==> config.mk <==
export PLATFORM = asap7
export DESIGN_NAME = mem_stage
export DESIGN_NICKNAME = d
export VERILOG_FILES = /design/src/rtl/mem_stage.sv
export SDC_FILE = /design/constraint.sdc
export NUM_CORES = 1
export LEC_CHECK = 0
export BUFFER_PORTS_ARGS = -buffer_cell BUFx2_ASAP7_75t_R
export CAP_MARGIN = 20
export CORE_MARGIN = 1.2
export CORE_UTILIZATION = 60
export CORNER = BC
export CTS_CLUSTER_SIZE = 40
export DETAILED_ROUTE_END_ITERATION = 6
export PLACE_DENSITY = 0.87
export SLEW_MARGIN = 40
export SYNTH_ARGS = -nofsm -noshare
export SYNTH_HDL_FRONTEND = slang
export SYNTH_SLANG_ARGS = --single-unit
==> constraint.sdc <==
# times in ps, capacitances in fF
create_clock -name clk -period 310 [get_ports clk]
set_clock_uncertainty 20 [all_clocks]
set_input_delay 15.5 -clock clk [delete_from_list [all_inputs] [get_ports clk]]
set_output_delay 15.5 -clock clk [all_outputs]
set_load 5 [all_outputs]
==> src/rtl/mem_stage.sv <==
// mem_stage: memory-access stage between execute and writeback.
// Pops exe2mem entries, runs load/store requests against the data cache,
// aligns/extends load data and queues results in a small mem2wbk FIFO whose
// head drives writeback and the execute-stage memory bypass.
module mem_stage #(
  parameter int FIFO_DEPTH = 2
) (
  input  logic        clk,
  input  logic        reset,
  input  logic [31:0] RES_RE,
  input  logic [31:0] MEM_DATA_RE,
  input  logic [5:0]  DEST_RE,
  input  logic [1:0]  MEM_SIZE_RE,
  input  logic        WB_RE,
  input  logic        MEM_SIGN_EXTEND_RE,
  input  logic        MEM_LOAD_RE,
  input  logic        MEM_STORE_RE,
  input  logic        EXCEPTION_RE,
  input  logic        EXE2MEM_EMPTY_SE,
  output logic        EXE2MEM_POP_SM,
  output logic [31:0] MCACHE_ADR_SM,
  output logic [31:0] MCACHE_DATA_SM,
  output logic [3:0]  MCACHE_BYTE_SEL_SM,
  output logic        MCACHE_LOAD_SM,
  output logic        MCACHE_STORE_SM,
  input  logic        MCACHE_ACK_SC,
  input  logic [31:0] MCACHE_RESULT_SC,
  input  logic        MEM2WBK_POP_SW,
  output logic        MEM2WBK_EMPTY_SM,
  output logic [31:0] MEM_RES_RM,
  output logic [5:0]  MEM_DEST_RM,
  output logic        MEM_WB_RM,
  output logic        MEM_EXCEPTION_RM
);

  localparam int PTR_W = (FIFO_DEPTH > 1) ? $clog2(FIFO_DEPTH) : 1;
  localparam int CNT_W = $clog2(FIFO_DEPTH + 1);

  localparam logic [1:0] SZ_HALF = 2'b01;
  localparam logic [1:0] SZ_BYTE = 2'b10;

  typedef enum logic {IDLE, WAIT_ACK} state_t;

  // Select the addressed lane of a cache word and extend it to 32 bits.
  function automatic logic [31:0] align_load(input logic [31:0] word,
                                             input logic [1:0]  lo,
                                             input logic [1:0]  size,
                                             input logic        sext);
    logic [31:0] sh;
    logic [31:0] r;
    sh = word;
    r  = word;
    case (size)
      SZ_HALF: begin
        sh = word >> {lo[1], 4'b0000};
        r  = {{16{sext & sh[15]}}, sh[15:0]};
      end
      SZ_BYTE: begin
        sh = word >> {lo, 3'b000};
        r  = {{24{sext & sh[7]}}, sh[7:0]};
      end
      default: r = word;
    endcase
    return r;
  endfunction

  // Replicate store data across every lane it may land in.
  function automatic logic [31:0] lane_data(input logic [31:0] d,
                                            input logic [1:0]  size);
    case (size)
      SZ_HALF: return {2{d[15:0]}};
      SZ_BYTE: return {4{d[7:0]}};
      default: return d;
    endcase
  endfunction

  // Byte enables for a store; address bits below the lane size are ignored.
  function automatic logic [3:0] byte_sel(input logic [1:0] lo,
                                          input logic [1:0] size,
                                          input logic       store);
    logic [3:0] s;
    case (size)
      SZ_HALF: s = 4'b0011 << {lo[1], 1'b0};
      SZ_BYTE: s = 4'b0001 << lo;
      default: s = 4'b1111;
    endcase
    return store ? s : 4'b0000;
  endfunction

  function automatic logic [PTR_W-1:0] next_ptr(input logic [PTR_W-1:0] p);
    return (p == PTR_W'(FIFO_DEPTH - 1)) ? '0 : p + 1'b1;
  endfunction

  state_t            state, state_nxt;
  logic              take, is_mem, busy;
  logic              pop_up, push;
  logic [31:0]       push_res;
  logic [5:0]        push_dest;
  logic              push_wb, push_exc;

  // Request registers captured at issue (p1 = cache request stage).
  logic [31:0]       req_addr_p1;
  logic [31:0]       req_data_p1;
  logic [3:0]        req_sel_p1;
  logic [1:0]        req_size_p1;
  logic              req_sign_p1;
  logic [5:0]        req_dest_p1;
  logic              req_wb_p1;
  logic              req_load_p1;

  // mem2wbk FIFO storage and control.
  logic [31:0]       fifo_res  [FIFO_DEPTH];
  logic [5:0]        fifo_dest [FIFO_DEPTH];
  logic              fifo_wb   [FIFO_DEPTH];
  logic              fifo_exc  [FIFO_DEPTH];
  logic [PTR_W-1:0]  wr_ptr, rd_ptr;
  logic [CNT_W-1:0]  count;
  logic              full, empty, fifo_pop;

  assign full     = (count == CNT_W'(FIFO_DEPTH));
  assign empty    = (count == '0);
  assign fifo_pop = MEM2WBK_POP_SW & ~empty;
  assign take     = ~EXE2MEM_EMPTY_SE & ~full;
  assign is_mem   = (MEM_LOAD_RE | MEM_STORE_RE) & ~EXCEPTION_RE;
  assign busy     = (state == WAIT_ACK);

  // FSM state register; reset abandons any outstanding request.
  always_ff @(posedge clk) begin
    if (reset) state <= IDLE;
    else       state <= state_nxt;
  end

  // FSM next-state: issue memory ops, return to IDLE on cache ack.
  always_comb begin
    state_nxt = state;
    case (state)
      IDLE:     if (take && is_mem) state_nxt = WAIT_ACK;
      WAIT_ACK: if (MCACHE_ACK_SC)  state_nxt = IDLE;
      default:  state_nxt = IDLE;
    endcase
  end

  // FSM outputs: upstream pop plus the FIFO push and its payload.
  always_comb begin
    pop_up    = 1'b0;
    push      = 1'b0;
    push_res  = RES_RE;
    push_dest = DEST_RE;
    push_wb   = 1'b0;
    push_exc  = 1'b0;
    case (state)
      IDLE: begin
        if (take) begin
          pop_up = 1'b1;
          if (!is_mem) begin
            push     = 1'b1;
            push_wb  = WB_RE & ~EXCEPTION_RE;
            push_exc = EXCEPTION_RE;
          end
        end
      end
      WAIT_ACK: begin
        if (MCACHE_ACK_SC) begin
          push      = 1'b1;
          push_dest = req_dest_p1;
          push_wb   = req_load_p1 & req_wb_p1;
          push_res  = req_load_p1 ?
                      align_load(MCACHE_RESULT_SC, req_addr_p1[1:0], req_size_p1, req_sign_p1) :
                      req_addr_p1;
        end
      end
      default: ;
    endcase
    if (reset) begin
      pop_up = 1'b0;
      push   = 1'b0;
    end
  end

  assign EXE2MEM_POP_SM = pop_up;

  // Stage p0 -> p1: latch the request when a memory op is issued.
  always_ff @(posedge clk) begin
    if (state == IDLE && take && is_mem) begin
      req_addr_p1 <= RES_RE;
      req_data_p1 <= lane_data(MEM_DATA_RE, MEM_SIZE_RE);
      req_sel_p1  <= byte_sel(RES_RE[1:0], MEM_SIZE_RE, MEM_STORE_RE);
      req_size_p1 <= MEM_SIZE_RE;
      req_sign_p1 <= MEM_SIGN_EXTEND_RE;
      req_dest_p1 <= DEST_RE;
      req_wb_p1   <= WB_RE;
      req_load_p1 <= MEM_LOAD_RE;
    end
  end

  // Cache request is live only while waiting for the ack.
  assign MCACHE_LOAD_SM     = busy & req_load_p1;
  assign MCACHE_STORE_SM    = busy & ~req_load_p1;
  assign MCACHE_ADR_SM      = busy ? {req_addr_p1[31:2], 2'b00} : 32'd0;
  assign MCACHE_DATA_SM     = busy ? req_data_p1 : 32'd0;
  assign MCACHE_BYTE_SEL_SM = busy ? req_sel_p1 : 4'b0000;

  // Stage p1 -> p2: FIFO pointers and occupancy.
  always_ff @(posedge clk) begin
    if (reset) begin
      wr_ptr <= '0;
      rd_ptr <= '0;
      count  <= '0;
    end else begin
      if (push)     wr_ptr <= next_ptr(wr_ptr);
      if (fifo_pop) rd_ptr <= next_ptr(rd_ptr);
      case ({push, fifo_pop})
        2'b10:   count <= count + 1'b1;
        2'b01:   count <= count - 1'b1;
        default: count <= count;
      endcase
    end
  end

  // FIFO payload write.
  always_ff @(posedge clk) begin
    if (push) begin
      fifo_res[wr_ptr]  <= push_res;
      fifo_dest[wr_ptr] <= push_dest;
      fifo_wb[wr_ptr]   <= push_wb;
      fifo_exc[wr_ptr]  <= push_exc;
    end
  end

  // Head outputs are zeroed when empty so the bypass never matches.
  assign MEM2WBK_EMPTY_SM = empty;
  assign MEM_RES_RM       = empty ? 32'd0 : fifo_res[rd_ptr];
  assign MEM_DEST_RM      = empty ? 6'd0  : fifo_dest[rd_ptr];
  assign MEM_WB_RM        = empty ? 1'b0  : fifo_wb[rd_ptr];
  assign MEM_EXCEPTION_RM = empty ? 1'b0  : fifo_exc[rd_ptr];

endmodule

=== After elaboration in Yosys (flattened, before gate mapping) ===
Memory sizes are Yosys's and may differ from the RTL's. A register that Yosys moved wholly into a read port is not among the register bits.
Cells that the tools add are included.

* Reductions and logical operators: 5
* Shift-type cells: 4
* Eq/ne operators: 7
* Multiplexer cells: 46
* Bitwise logic cells: 16
* $add $sub $neg: 4

{| class="wikitable"
|+ Operator list
! operator !! count
|-
| 32-bit two-way mux || 6
|-
| 32-bit one-hot mux with 2 select lines || 2
|-
| 32-bit by 5-bit >> shifter with 16-bit output || 1
|-
| 32-bit by 5-bit >> shifter with 8-bit output || 1
|-
| 1-bit two-way mux || 29
|-
| 6-bit two-way mux || 3
|-
| 1-bit AND || 9
|-
| 2-bit equality test, second input constant || 4
|-
| 4-bit one-hot mux with 2 select lines || 1
|-
| 2-bit by 1-bit equality test with 1-bit output, second input constant || 3
|-
| 1-bit inverter || 6
|-
| 1-bit one-hot mux with 2 select lines || 3
|-
| 4-bit two-way mux || 1
|-
| 2-bit one-hot mux with 2 select lines || 1
|-
| 1-bit by 2-bit << shifter with 4-bit output, first input constant || 1
|-
| 2-bit by 2-bit << shifter with 4-bit output, first input constant || 1
|-
| 1-bit logical AND || 3
|-
| 1-bit adder, second input constant || 2
|-
| 2-bit by 1-bit adder with 2-bit output, second input constant || 1
|-
| 2-bit logical NOT || 1
|-
| 2-bit nonzero test || 1
|-
| 2-bit by 1-bit subtractor with 2-bit output, second input constant || 1
|-
| 1-bit bitwise OR || 1
|}

* Memory bits (writable): 80
* Memories kept: 4
* Bits of input ports: 114
* Logic and storage cells: 98
* Flip-flop bits (word level): 84

{| class="wikitable"
|+ Memories
! memory !! depth !! width !! read ports !! clocked after Yosys merged registers in !! wr ports !! line !! RTL
|-
| fifo_res || 2 || 32 || 1 || 1 || 1 || 112 || <nowiki>logic [31:0] fifo_res [FIFO_DEPTH];</nowiki>
|-
| fifo_dest || 2 || 6 || 1 || 1 || 1 || 113 || <nowiki>logic [5:0] fifo_dest [FIFO_DEPTH];</nowiki>
|-
| fifo_exc || 2 || 1 || 1 || 1 || 1 || 115 || <nowiki>logic fifo_exc [FIFO_DEPTH];</nowiki>
|-
| fifo_wb || 2 || 1 || 1 || 1 || 1 || 114 || <nowiki>logic fifo_wb [FIFO_DEPTH];</nowiki>
|}

=== Logic depth before layout (Yosys ltp) ===
Gate-level depths: netlist (run 1).

* Word-level depth: 8
* Depth in mapped cells: 9

=== Worst setup path after synthesis (run 1) ===
No wires, ideal clock.

* Kind: register to register
* Start: register req_addr_p1[1]
* End: memory fifo_res[1][11]
* Slack: 86.7 ps
* Setup time: 15.1 ps
* Data required time: 274.9 ps
* Cell stages (with the launch flop): 9
* Arrival time: 188.2 ps
* Path through: DFFHQNx1 -> BUFx3 -> AND2x2 -> AO211x2 -> OA211x2 -> BUFx3 -> BUFx3 -> OA31x2 -> OA22x2

* Cells in the longest elaborated chain, start to end: 6

{| class="wikitable"
|+ RTL lines
! what !! line !! RTL
|-
| start: declaration || 102 || <nowiki>logic [31:0] req_addr_p1;</nowiki>
|-
| start signal: assignment || 185 || <nowiki>req_addr_p1 <= RES_RE;</nowiki>
|-
| 32-bit by 5-bit >> shifter with 8-bit output || 59 || <nowiki>sh = word >> {lo, 3'b000};</nowiki>
|-
| 1-bit AND || 60 || <nowiki>r = {{24{sext & sh[7]}}, sh[7:0]};</nowiki>
|-
| 32-bit one-hot mux with 2 select lines (*) || 53 || <nowiki>case (size)</nowiki>
|-
| 32-bit two-way mux (*) || 167 || <nowiki>push_res = req_load_p1 ?</nowiki>
|-
| 32-bit two-way mux (*) || 163 || <nowiki>if (MCACHE_ACK_SC) begin</nowiki>
|-
| 32-bit two-way mux (*) || 151 || <nowiki>case (state)</nowiki>
|-
| end: declaration || 112 ||
|}

Every way passes the cells marked *; elsewhere a longest branch is shown, timed or not.

=== Final worst setup path (run 1) ===
* Start: register state (netlist: busy)
* End: register req_data_p1[20]

* Cells in the longest elaborated chain, start to end: 3

{| class="wikitable"
|+ RTL lines
! what !! line !! RTL
|-
| start: declaration || 94 || <nowiki>state_t state, state_nxt;</nowiki>
|-
| start signal: assignment || 130 || <nowiki>else state <= state_nxt;</nowiki>
|-
| 1-bit inverter || 184 || <nowiki>if (state == IDLE && take && is_mem) begin</nowiki>
|-
| 1-bit logical AND (2 in a row) || 184 ||
|-
| end signal: assignment || 186 || <nowiki>req_data_p1 <= lane_data(MEM_DATA_RE, MEM_SIZE_RE);</nowiki>
|-
| end: declaration || 103 || <nowiki>logic [31:0] req_data_p1;</nowiki>
|}

No other way between the ends.
A chain may end at the register's enable or synchronous reset.

==> results of run 1 <==
==> layer usage <==
| metal | GRT usage | vias up | routed length (um) |
|---|---|---|---|
| M1 | - | 5212 | - |
| M2 | 0.3134 | 7645 | 1320 |
| M3 | 0.3158 | 2019 | 2620 |
| M4 | 0.05293 | 493 | 870 |
| M5 | 0.06834 | 6 | 458 |
| M6 | 0 | 2 | 2 |
| M7 | 0 | - | 4 |
==> where the power goes <==
group / internal (mW) / switching, mW / leakage (nW) / total (mW)
Combinational: 0.618 / 0.610 / 86.8 / 1.23
Clock: 0.495 / 0.374 / 5.70 / 0.869
Sequential: 1.17 / 0.175 / 25.3 / 1.34
==> area by class of cell <==
class / instances / share of cell area
clock buffer: 24 / 0.02682
clock inverter: 8 / 0.006443
inverter: 115 / 0.02592
multi-input combinational: 765 / 0.4119
sequential: 165 / 0.2474
tap: 112 / 0.01678
tie: 2 / 0.0004495
timing repair buffer: 693 / 0.2643
==> state kept, by name (all words and copies together), names as in the netlist, named ones only <==
| register | flops |
|---|---|
| fifo_res | 64 |
| req_addr_p1 | 32 |
| req_data_p1 | 32 |
| fifo_dest | 12 |
| req_dest_p1 | 6 |
| req_sel_p1 | 4 |
| count | 2 |
| fifo_exc | 2 |
| fifo_wb | 2 |
| req_size_p1 | 2 |
| busy | 1 |
| rd_ptr | 1 |
| req_load_p1 | 1 |
| req_sign_p1 | 1 |
| req_wb_p1 | 1 |
| wr_ptr | 1 |
==> worst max path at each step <==
stage,from,to,depth (start not counted)
final,busy$_SDFF_PP0_,req_data_p1[20]$_DFFE_PP_,7
after global routing,busy$_SDFF_PP0_,req_data_p1[20]$_DFFE_PP_,7
after CTS,busy$_SDFF_PP0_,req_data_p1[22]$_DFFE_PP_,7
after detailed placement,busy$_SDFF_PP0_,fifo_res[1][11]$_DFFE_PP_,5
after global placement,busy$_SDFF_PP0_,fifo_res[1][10]$_DFFE_PP_,5
after floorplan,req_addr_p1[1]$_DFFE_PP_,fifo_res[1][11]$_DFFE_PP_,8
==> cell usage in the layout, fill, tap and decap left out, types with 9 or more instances in the layout <==
cell type / n
OA22x2: 28
NAND2x1: 78
BUFx10: 16
AND2x2: 38
OR3x1: 55
OA31x2: 27
AO22x1: 17
OA211x2: 103
DFFHQNx1: 163
OAI21x1: 17
AOI21x1: 61
AND3x1: 39
AO21x1: 126
INVx1: 114
BUFx6f: 9
BUFx2: 668
NOR2x1: 98
BUFx3: 17
OA21x2: 42
==> critical path: stages, from the launching register on <==
cell and delay (ps):
DFFHQNx2 48, INVx2 30, AOI211x1 32, AND2x4 45
OA211x2 55, BUFx2 16, AOI21x1 10, BUFx2 16
==> cells by family (layout without fill, tap and decap cells) <==
| group | after synthesis | in the layout | synth area share |
|---|---|---|---|
| xor gates and xnor gates | 4 | 4 | 0.004532 |
| AOI/OAI and AO/OA | 435 | 435 | 0.3581 |
| buffers and inverters | 219 | 840 | 0.09384 |
| and+or+nand+nor | 326 | 326 | 0.2033 |
| DFF | 165 | 165 | 0.3399 |
| other | 1 | 2 | 0.0003090 |
==> through the flow <==
stage	hold slack [ps]	setup slack, ps	utilization	setup TNS, ps
finish	2.147	4.198	0.8422	0
global route	1.431	-2.379	0.8422	-2.379
CTS	-32.77	38.66	0.7939	0
detailed placement	12.48	57.46	0.6741	0
global placement	11.75	59.86	0.6741	0
floorplan	-0.9220	86.68	-	0
==> what timing repair did <==
| action | CTS | global route |
|---|---|---|
| resized for setup | 0 | 0 |
| endpoints found under the hold margin | 165 | 95 |
| hold buffers | 291 | 153 |
| endpoints found under the setup margin | 0 | 0 |
==> results.md, run 1 <==
- Flop-to-flop setup slack: about 4.2 ps
- Die area: 315.4 um2
- Critical path type: flip-flop to flip-flop
- DRT Pass-1 Iters: 4
- Max Fanout on Critical Path: 51
- Placed cell area: approximately 160 um2
- Post-DP HPWL: 2594 um
- Area leader, netlist: DFFHQNx1
- R2R depth: 7
- PortBufs: 223
- GR Overflow Total: 0
- Nets: 1873
- Global-route wire length before repair: ~6300 um
- GP Congestion: 0.6239
- H-tree depth: 4
- CP Launch Type: flip-flop
- Most instantiated cells after synthesis: DFFHQNx1, AO21x1, INVx1
- Vias per cell: 8.162
- Worst slew margin: 0.5421
- All-Layer GR Usage: 0.1537
- Area contributors post-synth: DFFHQNx1, OA211x2, AO21x1
- Number of global-route vias before repair: 12180
- Top FF cell, synth: DFFHQNx1
- CTS Buf Count: 17
- Final hold violations: 0
- Synthesized cell area: roughly 140 um2
- # IOs: 226
- Clock latency on the worst-skew pair: 65 ps
- Multi-input logic area: 80.16 um2
- Crit path DAT: 343 ps
- Synth warn: 1
- R2r endpoint: req_data_p1[20]$_DFFE_PP_
- Final WL: between 5000 and 6000 um
- Synth unique cells: 32
- DR iter-0 viols: about 530
- DR WL/cell: approximately 2.8 um
- Max cap viols: 0
- Lkg Pwr: approximately 120 nW
- Ys async rst share: 0
- Final Cell Area: 194.6 um2
- Hold Crit Class: primary input to flip-flop
- Post-Syn Area per Cell: 0.1231 um2
- Inst Count DP: roughly 1400
- Register Area: 48.14 um2
- Worst r2r src: busy$_SDFF_PP0_
- Fin crit period: 305.8 ps
- Worst Hold Endpoint: fifo_res[0][8]$_DFFE_PP_
- # rows: 56
- Final std cells w/o fill: 1884
- Mapped Cells: 1150
- Worst Path Required: 347 ps
- Max frequency: 3.270 GHz
- Tcrit/Tclk final: 0.9865
- Post-route ant nets: 0
- Clk buf depth: 2
- Layout area overhead: 37.48%
- Fin. max-slew vios: 0
- Setup violation total in the final timing report: 0
- Status: completed
- Ratio of cells with drive above 1 in the final layout: 0.5508
- Most common cell in the netlist: DFFHQNx1
- CP Capture Type: flip-flop
- Largest net degree at the start of global routing: 70
- Vias: 15380
- Initial Util: 0.6126
- CTS root buf: BUFx4
- CTS tree: built
- Hold_sp: MCACHE_RESULT_SC[24]
- Clock Pin Slew Worst Setup and Hold Paths: 14 ps
- Drc violations: 0
- Peak supply drop: ~8.9 mV
- Synth top area share: 0.3399
- Overall power: 3.442 mW
- N_diodes: 0
- # fillers: 720
- DIE WIDTH: between 15 and 20 um
- Least-Margin Pin Slew: between 100 and 150 ps
- Pwr dens: 17690 mW/mm2
- Sinks on Clock Net: ~170
- Die H: 17.76 um
- Seq/Total Area, Yosys: 0.3399
- Hold path depth: 5
- # Post-CTS Setup Buffers: 0
- Core area: 231.1 um2
- Yosys reg bits: between 150 and 200
No activity file was read; power rests on OpenSTA's default activity.
==> run 2, diff against run 1 <==
--- a/config.mk
+++ b/config.mk
@@ -12,6 +12,7 @@
 export CORNER = BC
 export CTS_CLUSTER_SIZE = 40
 export DETAILED_ROUTE_END_ITERATION = 6
+export MAX_ROUTING_LAYER = M5
 export PLACE_DENSITY = 0.87
 export SLEW_MARGIN = 40
 export SYNTH_ARGS = -nofsm -noshare
==> constraint.sdc (replaced) <==
# times in ps, capacitances in fF
create_clock -name clk -period 370 [get_ports clk]
set_clock_uncertainty 20 [all_clocks]
set_input_delay 18.5 -clock clk [delete_from_list [all_inputs] [get_ports clk]]
set_output_delay 18.5 -clock clk [all_outputs]
set_load 5 [all_outputs]
==> run 2 against run 1 <==
Compared with the run above:
- non-clock buffer count decreased by 37
- sequential share of layout area up 0.43 points
- clock power decreased by 20%
- fmax is 4.9% lower
- routed wire length shrank 3.4%
- cell area down 1.7%
- clock-buffer cell count fell by 1
- power decreased by 18%
- sequential power down 16%
- via count shrank 2.0%
- critical endpoint is now req_data_p1[21]$_DFFE_PP_
- largest cell class unchanged
- highest routed layer is now M5
==> results.md, run 2 (synthesis results as in run 1) <==
- Vias: 15070 (-2.0%)
- Hold Crit Class: primary input to flip-flop
- Vias per cell: 8.158 (about the same)
- Most frequent cells in the layout: BUFx2, DFFHQNx1, AO21x1, INVx1, OA211x2
- Critical path type: flip-flop to flip-flop
- Max cap viols: 0 (unchanged)
- Number of global-route vias before repair: 12180 (-0.0082%)
- Critical path launch point: busy$_SDFF_PP0_
- Core area: 231.1 um2 (unchanged)
- Largest net degree at the start of global routing: 74 (+5.7%)
- Clock latency on the worst-skew pair: 66 ps (about the same)
- Peak supply drop: 6.890 mV (-23%)
- Crit path cell chain: INVx2 -> AOI211x1 -> AND2x4 -> OA211x2 -> BUFx2 -> AOI21x1
- Multi-input logic area: 80.16 um2 (unchanged)
- Inst Count DP: 1395 (-0.92%)
- DR iter-0 viols: 498 (-6.6%)
- # fillers: 734 (+1.9%)
- N_diodes: 0 (unchanged)
- Worst Path Required: 404 ps (+57 ps)
- H-tree depth: 4 (unchanged)
- Final WL: 5100 um (-3.4%)
- CP max-delay cell: OA211x2
- Layout area overhead: 35.16%
- Worst setup path end: req_data_p1[21]$_DFFE_PP_
- Biggest registers after layout: fifo_res: 64 flops, req_addr_p1: 32 flops, req_data_p1: 32 flops
- Least-Margin Pin Slew: 201.2 ps (+54.64 ps)
- Max frequency: 3.109 GHz (-4.9%)
- Post-route ant nets: 0 (unchanged)
- Die H: 17.76 um (unchanged)
- # rows: 56 (unchanged)
- R2R depth: 6 (-1)
- GP Congestion: 0.6768 (+8.5%)
- R2r endpoint: req_data_p1[21]$_DFFE_PP_
- Crit path DAT: 356 ps (+13 ps)
- CTS tree: built
- Fin crit period: 321.7 ps (+15.85 ps)
- All-Layer GR Usage: 0.2011 (+0.04740)
- Pwr dens: 14750 mW/mm2 (-17%)
- # IOs: 226 (unchanged)
- Setup violation total in the final timing report: 0 (unchanged)
- Pre-CTS setup slack: 88.67 ps (+31.21 ps)
- Setup WS post-layout: 48.35 ps (+44.15 ps)
- Hold path depth: 6 (+1)
- Hold Buf Count CTS: 287 (-1.4%)
- GR Util M2: 0.3162 (+0.002846)
- Final std cells w/o fill: 1847 (-2.0%)
- Drc violations: 0 (unchanged)
- Lkg Pwr: 114.5 nW (-2.8%)
- Status: completed
- Unrepaired setup endpoints after global routing: no
- Global-route wire length before repair: 6355 um (+0.68%)
- Fin. max-slew vios: 0 (unchanged)
- Overall power: 2.823 mW (-18%)
- Grt M4 use: 0.04816 (-0.004767)
- Flop-to-flop setup slack: 48 ps (+44 ps)
- DR WL/cell: 2.761 um (-1.4%)
- PortBufs: 223 (unchanged)
- Clock Pin Slew Worst Setup and Hold Paths: 15 ps (about the same)
- Commonest non-fill, non-tap cell in the layout: BUFx2
- Post-DP HPWL: 2536 um (-2.3%)
- # Post-CTS Setup Buffers: 0 (unchanged)
- Sinks on Clock Net: 165 (unchanged)
- CP Capture Type: flip-flop
- DIE WIDTH: 17.76 um (unchanged)
- Max FFs per register: 64 (unchanged)
- Tcrit/Tclk final: 0.8693 (-0.1171)
- CP Launch Type: flip-flop
- Layer with the highest usage: M3
- DRT Pass-1 Iters: 6 (+2)
- M3 usage: 0.3262 (+0.01041)
- Die area: 315.4 um2 (unchanged)
- Initial Util: 0.6126 (unchanged)
- Clk buf depth: 2 (unchanged)
- CP max stage delay: 65 ps (+10 ps)
- Nets: 1836 (-2.0%)
- Cts repair resizes: 0 (unchanged)
- Biggest register: fifo_res
- CTS root buf: BUFx4
- GR Overflow Total: 0 (unchanged)
- Setup tns final: 0 ps (unchanged)
- CTS Buf Count: 17 (unchanged)
- Ratio of cells with drive above 1 in the final layout: 0.5412 (-0.009580)
- Final hold violations: 0 (unchanged)
- Worst r2r src: busy$_SDFF_PP0_
- Hold_sp: MEM_DATA_RE[3]
- Register Area: 48.14 um2 (unchanged)
- Max Fanout on Critical Path: 70 (+37%)
- Worst slew margin: 0.3713 (-0.1708)
-- run 2: cell count changes in the layout (fill, tap and decap cells not counted), sizes merged --
cell	previous run	this run
BUF	717	679
CKINVDC	2	3
-- run 2: power by group --
part           switching (mW)  internal [mW]  leakage (nW)  total [mW]
registers               0.143          0.980          25.3        1.12
clock network           0.303          0.390          5.41       0.693
logic                   0.503          0.503          83.8        1.01
total                   0.950           1.87           115        2.82
-- run 2: worst max-delay path, delay by kind of cell, from the launching register on --
family                 cells  cell delay, ps
AO/OA/AOI/OAI              3             108
buffers and inverters      2              45
flip-flops                 1              47
AND/OR/NAND/NOR            1              47
-- run 2: layout make-up --
type | instances | area share
multi-input combinational | 765 | 0.4190
timing repair buffer | 656 | 0.2519
sequential | 165 | 0.2517
inverter | 115 | 0.02637
clock buffer | 23 | 0.02538
tap | 112 | 0.01707
clock inverter | 9 | 0.008155
tie | 2 | 0.0004573
-- run 2: stage by stage --
| stage | utilization | hold slack (ps) | area [um2] |
|---|---|---|---|
| finish | 0.8279 | 1.126 | 191.3 |
| global route | 0.8279 | -0.3527 | 191.3 |
| CTS | 0.7860 | -27.62 | 181.6 |
| detailed placement | 0.6677 | 15.39 | 154.3 |
| global placement | 0.6677 | 15.11 | 154.3 |
| floorplan | - | 2.078 | 141.6 |
-- run 2: worst min path at each step --
stage	slack (ps)	endpoint
after floorplan	2	req_addr_p1[10]$_DFFE_PP_
after global placement	15	req_addr_p1[6]$_DFFE_PP_
after detailed placement	15	req_addr_p1[3]$_DFFE_PP_
after CTS	-28	req_size_p1[1]$_DFFE_PP_
after global routing	-0.4	req_data_p1[1]$_DFFE_PP_
final	1	req_data_p1[3]$_DFFE_PP_
-- run 2: routing by layer --
layer  routed length (um)  up-vias
M7                      0        -
M6                      0        0
M5                    340        0
M4                    775      394
M3                   2624     1956
M2                   1359     7580
M1                      -     5138
==> run 3, diff against run 2 <==
--- a/config.mk
+++ b/config.mk
@@ -7,13 +7,14 @@
 export LEC_CHECK = 0
 export BUFFER_PORTS_ARGS = -buffer_cell BUFx2_ASAP7_75t_R
 export CAP_MARGIN = 20
+export CORE_ASPECT_RATIO = 1.2
 export CORE_MARGIN = 1.2
 export CORE_UTILIZATION = 60
 export CORNER = BC
 export CTS_CLUSTER_SIZE = 40
 export DETAILED_ROUTE_END_ITERATION = 6
 export MAX_ROUTING_LAYER = M5
-export PLACE_DENSITY = 0.87
+export PLACE_DENSITY = 0.95
 export SLEW_MARGIN = 40
 export SYNTH_ARGS = -nofsm -noshare
 export SYNTH_HDL_FRONTEND = slang
==> run 3 against run 2 <==
Compared with the run above:
- combinational power barely moved
- largest cell class unchanged
- cell area rose by 1.0%
- global-route usage rose by 2.4 points
- routed wire length increased by 8.5%
- register-to-register slack barely moved
- hold slack is essentially flat
- via count grew 3.6%
- setup slack worse by 1.2 ps
- die area hardly changed
- final cell count up 1.1%
- first-iteration DRC count is 11% higher
- critical path type unchanged
- highest routed layer unchanged
==> results.md, run 3 (synthesis results as in run 1) <==
- Status: completed
- Worst Path Required: 404 ps (about the same)
- Die area: 315.7 um2 (about the same)
- Final hold violations: 0 (unchanged)
- DRT Pass-1 Iters: 4 (-2)
- N_diodes: 0 (unchanged)
- CP max stage delay: 53 ps (-12 ps)
- DR iter-0 viols: 551 (+11%)
- Multi-input logic area: 80.16 um2 (unchanged)
- Most frequent cells in the layout: BUFx2, DFFHQNx1, AO21x1, INVx1, OA211x2
- Die H: 19.22 um (+8.2%)
- Switching portion of total power: 0.3477 (+0.01113)
- Internal Pwr Total: 1.897 mW (+1.3%)
- Post-DP HPWL: 2626 um (+3.5%)
- Flop-to-flop setup slack: 47 ps (about the same)
- Flop pwr share: 0.391 (-0.007)
- Max FFs per register: 64 (unchanged)
- Unrepaired setup endpoints after global routing: no
- Nets: 1846 (+0.54%)
- Crit path DAT: 357 ps (about the same)
- Critical path type: flip-flop to flip-flop
- CTS root buf: BUFx4
- # rows: 61 (+8.9%)
- Fin. max-slew vios: 0 (unchanged)
- Overall power: 2.908 mW (+3.0%)
- # IOs: 226 (unchanged)
- Least-Margin Pin Slew: 196.1 ps (-5.090 ps)
- Ratio of cells with drive above 1 in the final layout: 0.5438 (+0.002629)
- CTS tree: built
- Final std cells w/o fill: 1867 (+1.1%)
- PortBufs: 223 (unchanged)
- Largest net degree at the start of global routing: 70 (-5.4%)
- Comb pwr share: 0.353 (-0.003)
- Pwr dens: 15050 mW/mm2 (+2.0%)
- Register Area: 48.14 um2 (unchanged)
- Vias per cell: 8.362 (+2.5%)
- CP max-delay cell: BUFx3
- Lkg Pwr: 115.8 nW (+1.1%)
- GR Overflow Total: 0 (unchanged)
- Worst slew margin: 0.3872 (+0.01591)
- Tcrit/Tclk final: 0.8725 (+0.003151)
- Hold_ws: 1.124 ps (-0.001920 ps)
- P_sw: 1.011 mW (+6.4%)
- CTS Buf Count: 17 (unchanged)
- Clk buf depth: 2 (unchanged)
- Peak supply drop: 5.795 mV (-16%)
- Inst Count DP: 1405 (+0.72%)
- Max Fanout on Critical Path: 60 (-14%)
- All-Layer GR Usage: 0.2247 (+0.02358)
- Sinks on Clock Net: 165 (unchanged)
- Setup violation total in the final timing report: 0 (unchanged)
- Final Cell Area: 193.2 um2 (+1.0%)
- CP Capture Type: flip-flop
- Vias: 15610 (+3.6%)
- Initial Util: 0.6169 (+0.004282)
- Final WL: 5534 um (+8.5%)
- Clock Pin Slew Worst Setup and Hold Paths: 14 ps (about the same)
- Number of global-route vias before repair: 12810 (+5.2%)
- Commonest non-fill, non-tap cell in the layout: BUFx2
- Global-route wire length before repair: 6843 um (+7.7%)
- DIE WIDTH: 16.42 um (-7.5%)
- DR WL/cell: 2.964 um (+7.3%)
- Post-route ant nets: 0 (unchanged)
- H-tree depth: 4 (unchanged)
- GP Congestion: 0.7112 (+5.1%)
- Core area: 229.5 um2 (-0.69%)
- Placed cell area: 154.6 um2 (+0.23%)
- # Post-CTS Setup Buffers: 0 (unchanged)
- Max cap viols: 0 (unchanged)
- Clock latency on the worst-skew pair: 67 ps (about the same)
- Drc violations: 0 (unchanged)
- Max frequency: 3.098 GHz (-0.36%)
- Power share of the clock group: 0.256 (+0.011)
- Biggest register: fifo_res
- Hold Crit Class: primary input to flip-flop
- Setup tns final: 0 ps (unchanged)
- # fillers: 660 (-10%)
- Biggest registers after layout: fifo_res: 64 flops, req_addr_p1: 32 flops, req_data_p1: 32 flops
- Layout area overhead: 36.52%
- Crit path cell chain: INVx2 -> NAND2x2 -> BUFx3 -> AO22x1 -> OA31x2 -> AO21x1
- CP Launch Type: flip-flop
- Fin crit period: 322.8 ps (+1.166 ps)
## run 3: cell types whose count changed in the layout (fill, tap and decap cells not counted)
cell	change
BUFx6f	+1
BUFx3	-1
CKINVDCx8	+2
CKINVDCx6p67	+1
INVx5	-2
BUFx2	+8
INVx6	+4
CKINVDCx5p33	-1
BUFx24	+1
BUFx12	-1
INVx3	-2
## run 3: path summary, 6_finish.rpt
path / from / end / cells after the start
worst min-delay path: MEM_STORE_RE / req_sel_p1[1]$_SDFFCE_PN0P_ / 7
worst max-delay path: busy$_SDFF_PP0_ / fifo_res[1][20]$_DFFE_PP_ / 6
worst max register to register: busy$_SDFF_PP0_ / fifo_res[1][20]$_DFFE_PP_ / 6
worst min register to register: req_data_p1[30]$_DFFE_PP_ / req_data_p1[30]$_DFFE_PP_ / 1
## run 3: repair_timing
action	4_1_cts	5_1_grt
hold endpoints to repair	165	92
hold buffers	289	141
gates resized for setup	0	0
## run 3: worst max-delay path: cells and delay by family, from the launching register on
| kind | cells | cell delay [ps] |
|---|---|---|
| AO/OA/AOI/OAI | 3 | 81 |
| buffers and inverters | 2 | 80 |
| flip-flops | 1 | 47 |
| AND/OR/NAND/NOR | 1 | 43 |
## run 3: power groups by stage
stage	clock (mW)	combinational [mW]	sequential (mW)
final	0.745	1.03	1.14
after global routing	0.754	1.04	1.14
after CTS	0.724	0.923	1.12
after detailed placement	0	0.814	1.14
after global placement	0	0.801	1.13
after floorplan	0	0.717	1.11
## run 3: final cells by class
cell class,count,share of cell area
Tap cell,122,0.01841
Multi-Input combinational cell,765,0.4148
Inverter,115,0.02611
Clock inverter,11,0.01215
Timing Repair Buffer,666,0.2535
Clock buffer,21,0.02543
Sequential cell,165,0.2492
Tie cell,2,0.0004527
## run 3: metrics by stage
step | utilization | setup WS [ps]
finish | 0.8421 | 47.18
CTS | 0.7973 | 61.31
global route | 0.8421 | 46.97
detailed placement | 0.6738 | 87.87
floorplan | - | 146.7
global placement | 0.6738 | 89.55
## run 3: layer usage
layer / GRT usage / wire length, um / up-vias
M5: 0.07412 / 447 / 0
M2: 0.3248 / 1351 / 7696
M3: 0.3821 / 2818 / 2266
M6: - / 0 / 0
M1: - / - / 5158
M4: 0.05487 / 916 / 492
M7: - / 0 / -
